File: src/rtl/instr_stream_loader.sv
// Byte-serial instruction download receiver: frames START/count/data/END, packs 4 bytes per word, holds CPU until loaded.
// Optional LOADER_CHECKSUM_EN: XOR checksum byte expected after END_BYTE.
module instr_stream_loader #(
  parameter int          ADDR_W     = 6,
  parameter logic [7:0]  START_BYTE = 8'hFE,
  parameter logic [7:0]  END_BYTE   = 8'hFF
) (
  input  logic              clk_i,
  input  logic              reset,
  input  logic [7:0]        instr_i,
  input  logic              byte_valid_i,
  output logic              imem_we_o,
  output logic [ADDR_W-1:0] imem_addr_o,
  output logic [31:0]       imem_wdata_o,
  output logic [ADDR_W:0]   word_count_o,
  output logic              cpu_hold_o,
  output logic              done_o,
  output logic              err_o
);

  localparam int CNT_W = ADDR_W + 1;

  typedef enum logic [2:0] {
    S_IDLE, S_LEN, S_DATA, S_TAIL, S_CSUM, S_DONE, S_ERR
  } state_t;

  state_t             state, state_next;
  logic [23:0]        asm_q;
  logic [1:0]         lane_q;
  logic [CNT_W-1:0]   n_words_q;
  logic               len_too_big;
  logic               last_word;
`ifdef LOADER_CHECKSUM_EN
  logic [7:0]         csum_q;
`endif

  assign len_too_big = (32'(instr_i) > (32'd1 << ADDR_W));
  assign last_word   = ((word_count_o + CNT_W'(1)) == n_words_q);

  // NOTE: sequential state uses non-blocking assignments so every register samples pre-edge values.
  always_ff @(posedge clk_i or posedge reset) begin
    if (reset) state <= S_IDLE;
    else       state <= state_next;
  end

  // NOTE: state_next gets its default first so no path through the case can infer a latch.
  always_comb begin
    state_next = state;
    if (byte_valid_i) begin
      case (state)
        S_IDLE: if (instr_i == START_BYTE) state_next = S_LEN;
        S_LEN: begin
          if (len_too_big)          state_next = S_ERR;
          else if (instr_i == 8'h0) state_next = S_TAIL;
          else                      state_next = S_DATA;
        end
        S_DATA: if (lane_q == 2'd3 && last_word) state_next = S_TAIL;
        S_TAIL: begin
`ifdef LOADER_CHECKSUM_EN
          state_next = (instr_i == END_BYTE) ? S_CSUM : S_ERR;
`else
          state_next = (instr_i == END_BYTE) ? S_DONE : S_ERR;
`endif
        end
`ifdef LOADER_CHECKSUM_EN
        S_CSUM: state_next = (instr_i == csum_q) ? S_DONE : S_ERR;
`endif
        S_DONE, S_ERR: if (instr_i == START_BYTE) state_next = S_LEN;
        default: state_next = S_IDLE;
      endcase
    end
  end

  // Markers are not decoded in DATA, so FE/FF bytes inside the payload are ordinary data.
  always_ff @(posedge clk_i or posedge reset) begin
    if (reset) begin
      imem_we_o    <= 1'b0;
      imem_addr_o  <= '0;
      imem_wdata_o <= '0;
      word_count_o <= '0;
      asm_q        <= '0;
      lane_q       <= '0;
      n_words_q    <= '0;
`ifdef LOADER_CHECKSUM_EN
      csum_q       <= '0;
`endif
    end else begin
      imem_we_o <= 1'b0;
      if (byte_valid_i) begin
        case (state)
          S_LEN: begin
            word_count_o <= '0;
            lane_q       <= '0;
            n_words_q    <= CNT_W'(instr_i);
`ifdef LOADER_CHECKSUM_EN
            csum_q       <= '0;
`endif
          end
          S_DATA: begin
            lane_q <= lane_q + 2'd1;
            asm_q  <= {asm_q[15:0], instr_i};
`ifdef LOADER_CHECKSUM_EN
            csum_q <= csum_q ^ instr_i;
`endif
            if (lane_q == 2'd3) begin
              imem_we_o    <= 1'b1;
              imem_wdata_o <= {asm_q, instr_i};
              imem_addr_o  <= word_count_o[ADDR_W-1:0];
              word_count_o <= word_count_o + CNT_W'(1);
            end
          end
          default: ;
        endcase
      end
    end
  end

  assign done_o     = (state == S_DONE);
  assign err_o      = (state == S_ERR);
  assign cpu_hold_o = (state != S_DONE);

endmodule

File: config.mk
export PLATFORM = asap7
export DESIGN_NAME = instr_stream_loader
export DESIGN_NICKNAME = d
export VERILOG_FILES = /design/src/rtl/instr_stream_loader.sv
export SDC_FILE = /design/constraint.sdc
export NUM_CORES = 1
export LEC_CHECK = 0
export BUFFER_PORTS_ARGS = -buffer_cell BUFx2_ASAP7_75t_R
export CAP_MARGIN = 20
export CORE_ASPECT_RATIO = 2
export CORE_MARGIN = 1.2
export CORE_UTILIZATION = 38
export CORNER = BC
export CTS_CLUSTER_SIZE = 8
export DETAILED_ROUTE_END_ITERATION = 16
export SYNTH_ARGS = -nofsm -noshare
export SYNTH_HDL_FRONTEND = slang
export SYNTH_SLANG_ARGS = --single-unit
File: constraint.sdc
# times in ps, capacitances in fF
create_clock -name clk_i -period 355 [get_ports clk_i]
set_input_delay 71 -clock clk_i [delete_from_list [all_inputs] [get_ports clk_i]]
set_output_delay 71 -clock clk_i [all_outputs]
set_load 2 [all_outputs]
* Word level (Yosys, flattened, before mapping) *
Cells that the tools add are included.

word-level totals
  output and inout port bits = 49
  word-level logic and storage cells = 47
  bits in registers = 82

operators by class
  equality and inequality tests = 13
  mux-type cells = 12
  reductions and logical operators = 11
  $lt $le $gt $ge = 1
  $add $sub $neg = 2

operator list
  kind                 number
  $eq 8x8->1 const B   2
  $pmux 7 s2           1
  $pmux 3 s4           1
  $mux 3               3
  $reduce_and 3->1     3
  $gt 8x7->1 const B   1
  $logic_not 8->1      1
  $add 7x1->7 const B  1
  $eq 7x7->1           1
  $mux 7               1
  $eq 3x2->1 const B   2
  $eq 3x3->1 const B   2
  $reduce_and 2->1     3
  $mux 1               4
  $ne 2x2->1 const B   2
  $pmux 2 s2           1
  $eq 3x1->1 const B   1
  $logic_not 3->1      1
  $ne 3x3->1 const B   1
  $reduce_or 3->1      1
  $add 2x1->2 const B  1
  $eq 2x2->1 const B   1
  $mux 2               1
  $ne 2x1->1 const B   1
  2 further kinds      2

* Logic depth before layout (Yosys ltp) *
Gate-level depths: netlist (run 1).

  depth after elaboration = 5
  depth in mapped cells = 9
  mapped depth without buffers = 7

* Worst setup path after synthesis (run 1) *
OpenSTA, ideal clock, no wires.

  path kind = input port to flip-flop
  from = input byte_valid_i
  to = register word_count_o[1]
  setup slack = 123.2 ps
  library setup time = 14.8 ps
  stages on the path = 8
  data required time = 340.2 ps
  arrival = 217.1 ps
  cells stage by stage = NAND2x1 > OR3x1 > BUFx2 > OR3x2 > INVx3 > BUFx3 > AND2x2 > AO21x1

on the way
  longest elaborated chain between the ends = 1

RTL lines
  element                            RTL line  RTL
  from (decl)                        11        input logic byte_valid_i,
  $reduce_and 3->1 (no source line)  --
  to (signal assigned)               109       word_count_o <= word_count_o + CNT_W'(1);
  to (decl)                          15        output logic [ADDR_W:0] word_count_o,

Every way passes these cells.
A chain may end at the register's enable or synchronous reset.

* Final worst setup path (run 1) *
  from = register state[0]
  to = register word_count_o[2]

on the way
  longest elaborated chain between the ends = 3
  elaborated cells between the ends (all ways) = 6
  classes of those cells = eq/ne: 3; mux: 1; reduce/logical: 2

RTL lines
  element                                                           RTL line  RTL
  from (decl)                                                       27        state_t state, state_next;
  from (signal assigned)                                            43        else state <= state_next;
  $eq 3x2->1 or $eq 3x1->1 (tied branches)                          90        case (state)
  $ne 2x2->1 (no source line) or $reduce_bool 2->1 (tied branches)  --
  $reduce_and 3->1 (no source line)                                 --

Parallel ways exist; a longest one is shown, timed or not.

==> impl_metrics.ini, run 1 <==
[status]
status = complete, no violations

[clocking]
clockRootBuffer = BUFx4
insertion_delay_ps = 48
ctsHoldBuffers = 0
cts.repair.resized = 0
cts_buffers = 9
cts_setup_buffers = 0
clock_path_buffers = 2
clk_pin_slew_worst_paths_ps = 20
cts_max_level = 3
cts_tree = done
cts_sinks = 82

[critical_path]
cp-end-kind = flop
cp_slowest_stage_delay_ps = 68
startpoint_type = flop
worstPathCellList = INVx4, OR3x1, OR3x2, INVx3, BUFx3, NAND2x1, OAI22x1
crit_required_ps = 389
slowest_stage = DFFASRHQNx1
cp_num_buf_inv = 3
crit_type = flop to flop
worstPathMaxFanout = 41
arrival_ps = 320
crit_family = buffers and inverters

[synth]
ys_seq_area_frac = 0.543
synthSimpleGateAreaFrac = 0.176
synth_compound_area_frac = 0.185
synth_adder_area_share = 0
synth_cell_types = 33
syn_area_um2 = 57.3
synth_warnings = 1
syn_area_per_cell_um2 = 0.151
synth_cells = 379
synthXorXnorAreaFrac = 0.0224
synth_comb_area_leader = compound AO/OA/AOI/OAI gates
ys_ff_latch = 82

[sta]
setup_tns_ps = 0
finalCritPeriodShare = 0.804
min_period_ps = 286
maxSlewHeadroom = 0.462
tightest_slew_ps = 172
fmax_mhz = 3500
timing_hold_violations_final = 0
clock_skew_ps = 3.29
rsz0062_at_grt = no
drv_slew = 0
setup_viol = 0

[grt]
grt_pass1_wl_mm = 1.75
grt_pass1_vias = 3498
grt_max_degree = 83
grt_overflow = 0
track_usage = 0.0636

[power_and_ir_drop]
leakage_nw = 33.4
switching_share = 0.356
power_density_nw_per_um2 = 22000
power.share.clock = 0.149
power_frac_comb = 0.403
seqPwrFrac = 0.448
power.internal_mw = 0.983
p_sw_mw = 0.544
ir_drop_v = 0.00576

[placement]
io_buffers = 59
gp_congestion = 0.560
dpl_cell_area_um2 = 67.7
hpwl_um = 810
place_inst = 630

[die]
row_count = 63
initial_core_util = 0.392
die_w_um = 11.1
fp.dieH_um = 19.8
dieArea_um2 = 219
io_pins = 60
core_area_um2 = 146

[drt]
vias = 3677
drcViolationCount = 0
wirelength_mm = 1.10
vias_per_cell = 5.69
route.m3.wl_um = 632
ant_nets = 0
wl_m4_um = 64
routedWlPerCell_um = 1.70
first_pass_iters = 2
m2Wirelength_um = 363
drt-initial-drc-count = 69

[hold_path]
hold_class = input pin to async pin

[final_layout]
drive_gt1_frac = 0.365
finalNonFillerCells = 646
antenna_cells = 0
design_area_um2 = 69.4
fin_nets = 526
area_growth_pct = 21.2

[flow_run]
maxCapViolations = 0
cell usage in the layout, fill, tap and decap left out, types with 5 or more instances in the layout:
| master | Yosys | routed |
|---|---|---|
| AND2x2 | 25 | 25 |
| INVx1 | 55 | 54 |
| XNOR2x2 | 5 | 5 |
| TIEHIx1 | 1 | 82 |
| AOI21x1 | 21 | 21 |
| BUFx2 | 16 | 59 |
| OR2x2 | 9 | 9 |
| DFFASRHQNx1 | 82 | 82 |
| NAND2x1 | 48 | 48 |
| BUFx4 | 0 | 9 |
| OA21x2 | 56 | 56 |
| AND3x1 | 7 | 7 |
| AO21x1 | 11 | 11 |
metrics by stage:
step	util	hold slack (ps)	worst slack (ps)	power (mW)
after detailed placement	0.463	40.7	55.7	1.32
after floorplan	-	38.0	123	1.18
after global placement	0.463	40.8	58.5	1.31
final	0.475	37.2	69.5	1.53
after CTS	0.475	39.3	70.9	1.54
after global routing	0.475	38.2	59.8	1.59
synth_stat cells:
cell         instances  share of area
INVx3                1         0.0013
INVx1               55          0.042
INVx4                1         0.0015
AND3x1               7          0.011
OR5x1                2         0.0041
AO21x1              11          0.017
XOR2x2               3         0.0084
NAND2x1             48          0.073
OAI21x1              4         0.0081
OR4x2                1         0.0020
NOR2x1               3         0.0046
OA21x2              56           0.10
OR3x4                2         0.0046
OA211x2              3         0.0061
DFFASRHQNx1         82           0.54
BUFx3                2         0.0031
OR2x2                9          0.014
AND4x1               3         0.0053
OR3x1                4         0.0061
OR4x1                3         0.0053
XNOR2x2              5          0.014
AND2x2              25          0.038
TIEHIx1              1        0.00076
OR3x2                2         0.0036
AND5x1               1         0.0020
AOI22x1              1         0.0025
BUFx2               16          0.020
BUFx6f               2         0.0051
OR2x4                1         0.0020
AO22x1               1         0.0023
AOI21x1             21          0.043
OAI22x1              1         0.0025
AO32x1               2         0.0041
state kept, by name, indices dropped and copies added, names as in the netlist:
signal and count:
asm_q 24, imem_addr_o 6, imem_wdata_o 32, imem_we_o 1, lane_q 2, n_words_q 7, state 3, word_count_o 7
tightest hold or removal path, cell delays in order:
cell and delay, ps:
BUFx2 11, INVx2 5, BUFx6f 22
power by group through the flow:
stage	Sequential, mW	Combinational [mW]	Clock, mW
4_1_cts	0.686	0.622	0.232
5_1_grt	0.695	0.648	0.241
6_report	0.684	0.615	0.228
3_3_place_gp	0.696	0.615	0
2_1_floorplan	0.669	0.507	0
3_5_place_dp	0.697	0.620	0
cell families after synthesis:
| logic type | after synthesis |
|---|---|
| AND/OR/NAND/NOR | 111 |
| flip-flops | 82 |
| buffers and inverters | 77 |
| other | 1 |
| AO/OA/AOI/OAI | 100 |
| XOR/XNOR | 8 |
final cells by class:
| class | count | area (um2) |
|---|---|---|
| sequential | 82 | 31.1 |
| clock buffer | 11 | 1.33 |
| tie | 82 | 3.59 |
| inverter | 57 | 2.58 |
| timing repair buffer | 64 | 4.80 |
| clock inverter | 5 | 0.423 |
| multi-input combinational | 219 | 21.9 |
| tap | 126 | 3.67 |
| fill | 849 | 76.6 |
worst paths after layout:
| check | from | endpoint | slack (ps) | cells past startpoint |
|---|---|---|---|---|
| max | state[0] | word_count_o[2] | 69 | 7 |
| min | reset | imem_addr_o[2] | 37 | 3 |
| max reg2reg | state[0] | word_count_o[2] | 69 | 7 |
| min reg2reg | imem_addr_o[0] | imem_addr_o[0] | 41 | 1 |
| max in group asynchronous | reset | imem_wdata_o[21] | 260 | 3 |
| min in group clk_i | imem_addr_o[0] | imem_addr_o[0] | 41 | 1 |
per-layer routing:
metal,GRT usage,part of all wire
M7,0,0
M6,0,0
M5,0.0222,0.035
M4,0.0216,0.058
M3,0.147,0.58
M2,0.116,0.33
No activity file was read; power rests on OpenSTA's default activity.
==> run 2, diff against run 1 <==
==> constraint.sdc (replaced) <==
# times in ps, capacitances in fF
create_clock -name clk_i -period 300 [get_ports clk_i]
set_input_delay 60 -clock clk_i [delete_from_list [all_inputs] [get_ports clk_i]]
set_output_delay 60 -clock clk_i [all_outputs]
set_load 2 [all_outputs]
==> run 2 against run 1 <==
  * Final cell count grew 0.15%
  * Non-clock buffer count grew 1
  * Total power grew 18%
  * Setup slack lost 19 ps
  * Highest routed layer unchanged
==> impl_metrics.ini, run 2 (same netlist as run 1, synthesis figures left out) <==
[placement]
pre_cts_ws_ps = 60.1
gp_congestion = 0.538
place_inst = 631
io_buffers = 59
hpwl_um = 814

[final_layout]
largest_reg_flops = 32
antenna_cells = 0
fin_util = 0.482
area_growth_pct = 22.9
top_regs = imem_wdata_o x32, asm_q x24
finalNonFillerCells = 647
final_cell_mix = DFFASRHQNx1, TIEHIx1, BUFx2
regMostFlops = imem_wdata_o
drive_gt1_frac = 0.367
fin_nets = 527

[sta]
clock_skew_ps = 3.86
min_period_ps = 249
finalCritPeriodShare = 0.831
setup_tns_ps = 0
fin_ws_ps = 50.8
maxSlewHeadroom = 0.692
fmax_mhz = 4010
tightest_slew_ps = 98.5
drv_slew = 0
timing_hold_violations_final = 0
rsz0062_at_grt = no
setup_viol = 0

[hold_path]
hold_class = input pin to async pin

[critical_path]
crit_required_ps = 240
slowest_stage = DFFASRHQNx1
cp_num_buf_inv = 3
startpoint_type = flop
cp_slowest_stage_delay_ps = 62
worstPathMaxFanout = 7
crit_family = flip-flops
worstReg2RegStart = state[0]
cp-end-kind = primary output
critPathCapture = cpu_hold_o
cp.depth = 4
reg2reg_depth = 7
cp_common_cell = INVx1
crit_type = flop to primary output
worstPathCellList = INVx1, AND3x1, INVx1, BUFx2
r2r_end = word_count_o[1]
arrival_ps = 189
cp-startpoint = state[2]
rrSetupSlack_ps = 59

[drt]
first_pass_iters = 3
vias = 3689
routedWlPerCell_um = 1.69
ant_nets = 0
vias_per_cell = 5.70
drt-initial-drc-count = 76
drcViolationCount = 0
wirelength_mm = 1.10

[clocking]
insertion_delay_ps = 49
ctsHoldBuffers = 0
cts_buffers = 9
cts.repair.resized = 0
cts_max_level = 3
clock_path_buffers = 2
clk_pin_slew_worst_paths_ps = 22
cts_tree = done
cts_sinks = 82
cts_setup_buffers = 0
clockRootBuffer = BUFx4

[grt]
grt_max_degree = 62
track_usage = 0.0637
grt_overflow = 0
grt_pass1_vias = 3563
grt_pass1_wl_mm = 1.76

[die]
row_count = 63
fp.dieH_um = 19.8
io_pins = 60
die_w_um = 11.1
initial_core_util = 0.392
core_area_um2 = 146
dieArea_um2 = 219

[power_and_ir_drop]
finalPower_mw = 1.81
power_density_nw_per_um2 = 25700
leakage_nw = 33.6
ir_drop_v = 0.00645

[flow_run]
maxCapViolations = 0

[status]
status = complete, no violations
run 2: report_power, final:
part           leakage [nW]  switching, mW  total (mW)  internal, mW
clock                  1.35          0.174       0.270        0.0953
combinational          22.8          0.344       0.728         0.383
sequential             9.50          0.150       0.810         0.660
total                  33.6          0.669        1.81          1.14
run 2: stage by stage:
step	hold slack (ps)	cell area (um2)
3_3_place_gp	39.4	67.8
4_1_cts	22.1	70.4
5_1_grt	19.9	70.4
2_1_floorplan	38.0	60.8
3_5_place_dp	39.6	67.8
6_report	21.1	70.4
run 2: area by class of cell:
cell class	instances	area [um2]
clock buffer	9	0.919
clock inverter	7	1.65
fill	820	75.7
inverter	57	2.58
multi-input combinational	219	21.9
sequential	82	31.1
tap	126	3.67
tie	82	3.59
timing repair buffer	65	4.94
run 2: layer usage:
metal	up-vias	GRT usage	wire length, um
M4	50	0.0181	65
M6	0	0	0
M1	1402	-	-
M2	2089	0.119	367
M5	0	0.0239	44
M3	148	0.146	619
M7	-	0	0
run 2: worst min path at each step:
stage,slack [ps],startpoint,to,cells after the start
after floorplan,38,imem_addr_o[1],imem_addr_o[1],1
after global routing,20,reset,imem_wdata_o[27],2
final,21,reset,imem_wdata_o[27],2
after CTS,22,reset,imem_wdata_o[27],2
after global placement,39,imem_addr_o[0],imem_addr_o[0],1
after detailed placement,40,imem_addr_o[0],imem_addr_o[0],1
==> run 3, diff against run 2 <==
--- a/config.mk
+++ b/config.mk
@@ -5,6 +5,7 @@
 export SDC_FILE = /design/constraint.sdc
 export NUM_CORES = 1
 export LEC_CHECK = 0
+export ABC_AREA = 1
 export BUFFER_PORTS_ARGS = -buffer_cell BUFx2_ASAP7_75t_R
 export CAP_MARGIN = 20
 export CORE_ASPECT_RATIO = 2
==> constraint.sdc (replaced) <==
# times in ps, capacitances in fF
create_clock -name clk_i -period 260 [get_ports clk_i]
set_input_delay 52 -clock clk_i [delete_from_list [all_inputs] [get_ports clk_i]]
set_output_delay 52 -clock clk_i [all_outputs]
set_load 2 [all_outputs]
==> run 3 against run 2 <==
  * Routed wire length grew 12%
  * Register-to-register slack lost 28 ps
  * Highest routed layer unchanged
  * First-iteration DRC count grew 13%
  * Synthesized area grew 5.2%
  * Critical path depth grew 3
  * Synthesized cell count grew 9.5%
  * Count of clock-buffer cells in the layout is the same
  * Largest power group unchanged
  * Total power is essentially flat
  * Cell area grew 4.2%
  * Combinational power grew 3.2%
==> impl_metrics.ini, run 3 <==
[critical_path]
crit_required_ps = 296
worstPathMaxFanout = 26
worstPathCellList = INVx2, AND3x1, AND3x1, INVx3, BUFx3, NOR2x1, AO21x1
slowest_stage = DFFASRHQNx1
startpoint_type = flop
reg2reg_depth = 7
cp_num_buf_inv = 3
cp_slowest_stage_delay_ps = 52
cp-end-kind = flop
cp_common_cell = AND3x1
arrival_ps = 265
crit_type = flop to flop
crit_family = buffers and inverters
cp.depth = 7

[clocking]
insertion_delay_ps = 51
cts_setup_buffers = 0
cts_tree = done
clk_pin_slew_worst_paths_ps = 21
cts_max_level = 3
cts.repair.resized = 0
ctsHoldBuffers = 0
cts_sinks = 82
cts_buffers = 9
clockRootBuffer = BUFx4
clock_path_buffers = 2

[status]
status = complete, no violations

[sta]
timing_hold_violations_final = 0
clock_skew_ps = 4.53
min_period_ps = 229
setup_tns_ps = 0
finalCritPeriodShare = 0.879
drv_slew = 0
fmax_mhz = 4370
maxSlewHeadroom = 0.728
setup_viol = 0
rsz0062_at_grt = no
fin_ws_ps = 31.4
tightest_slew_ps = 87.1
hold_slack_ps = 15.0

[power_and_ir_drop]
finalPower_mw = 1.81
leakage_nw = 32.5
power_density_nw_per_um2 = 24700
ir_drop_v = 0.00602

[final_layout]
top_regs = imem_wdata_o x32, asm_q x24
design_area_um2 = 73.3
fin_util = 0.472
regMostFlops = imem_wdata_o
antenna_cells = 0
finalNonFillerCells = 691
fillers = 879
final_cell_mix = DFFASRHQNx1, TIEHIx1, AO21x1
drive_gt1_frac = 0.209
area_growth_pct = 21.7
largest_reg_flops = 32
fin_nets = 567

[synth]
async_flop_share = 1.00
synth_cells = 415
ys_seq_area_frac = 0.516
synth-main-ff-cell = DFFASRHQNx1
synth_cell_types = 30
synth_warnings = 1
syn_area_um2 = 60.3
yosysMostFrequentCell = DFFASRHQNx1
synth_common_cells = DFFASRHQNx1, AO21x1, INVx1
synth.top_cell.area_share = 0.516
syn_area_per_cell_um2 = 0.145
ys_ff_latch = 82
synth_top_area_cell = DFFASRHQNx1
ys_top_cells_by_area = DFFASRHQNx1, AO21x1, NOR2x1

[grt]
track_usage = 0.0689
grt_pass1_wl_mm = 1.99
grt_pass1_vias = 3925
grt_max_degree = 36
grt_overflow = 0

[die]
row_count = 65
die_w_um = 11.3
core_area_um2 = 155
fp.dieH_um = 20.2
io_pins = 60
dieArea_um2 = 228
initial_core_util = 0.388

[drt]
vias = 4064
first_pass_iters = 4
drt-initial-drc-count = 86
wirelength_mm = 1.23
drcViolationCount = 0
ant_nets = 0
routedWlPerCell_um = 1.78
vias_per_cell = 5.88

[placement]
io_buffers = 59
gp_congestion = 0.534
place_inst = 675
pre_cts_ws_ps = 35.4
dpl_cell_area_um2 = 71.2
hpwl_um = 936

[flow_run]
maxCapViolations = 0

[hold_path]
hold_class = input pin to async pin
[run 3: cell count changes after synthesis, moves of 18 or more]
| cell | delta |
|---|---|
| OAI21x1 | +27 |
| OA21x2 | -53 |
| NAND2x1 | -38 |
| NOR2x1 | +43 |
| AND2x2 | -21 |
| AND3x1 | +18 |
| AO21x1 | +60 |
[run 3: logic make-up after synthesis]
family / synth area share
other: 0.000726
flip-flops: 0.516
XOR/XNOR: 0.0106
AND/OR/NAND/NOR: 0.188
AO/OA/AOI/OAI: 0.200
buffers and inverters: 0.0854
[run 3: per-layer routing]
metal	vias up	routed length [um]	GRT usage
M7	-	0	0
M6	0	0	0
M5	0	38	0.0225
M4	46	80	0.0195
M3	185	710	0.159
M2	2296	399	0.131
M1	1537	-	-
[run 3: worst reg2reg max path: stages, from the launching register on]
cell         delay [ps]
DFFASRHQNx1          52
INVx2                16
AND3x1               23
AND3x1               35
INVx3                31
BUFx3                36
NOR2x1               11
AO21x1               12
[run 3: power breakdown]
| group | total, mW | internal (mW) | switching (mW) | leakage [nW] |
|---|---|---|---|---|
| registers | 0.754 | 0.621 | 0.133 | 8.74 |
| logic | 0.751 | 0.332 | 0.419 | 22.5 |
| clock network | 0.303 | 0.106 | 0.197 | 1.28 |
[run 3: path summary, 6_finish.rpt]
kind / startpoint / endpoint / slack (ps)
worst max register to register: state[1] / imem_wdata_o[24] / 31
worst max-delay path: state[1] / imem_wdata_o[24] / 31
worst min register to register: imem_addr_o[0] / imem_addr_o[0] / 40
max in group asynchronous: reset / imem_wdata_o[7] / 181
min in group clk_i: instr_i[4] / asm_q[4] / 19
worst min-delay path: reset / imem_wdata_o[28] / 15
[run 3: area by class of cell]
type	count	area (um2)	area share
Tie cell	82	3.59	0.0489
Timing Repair Buffer	71	5.53	0.0754
Inverter	72	3.27	0.0445
Tap cell	130	3.79	0.0517
Sequential cell	82	31.1	0.424
Multi-Input combinational cell	238	24.0	0.327
Clock inverter	7	1.17	0.0159
Clock buffer	9	0.919	0.0125
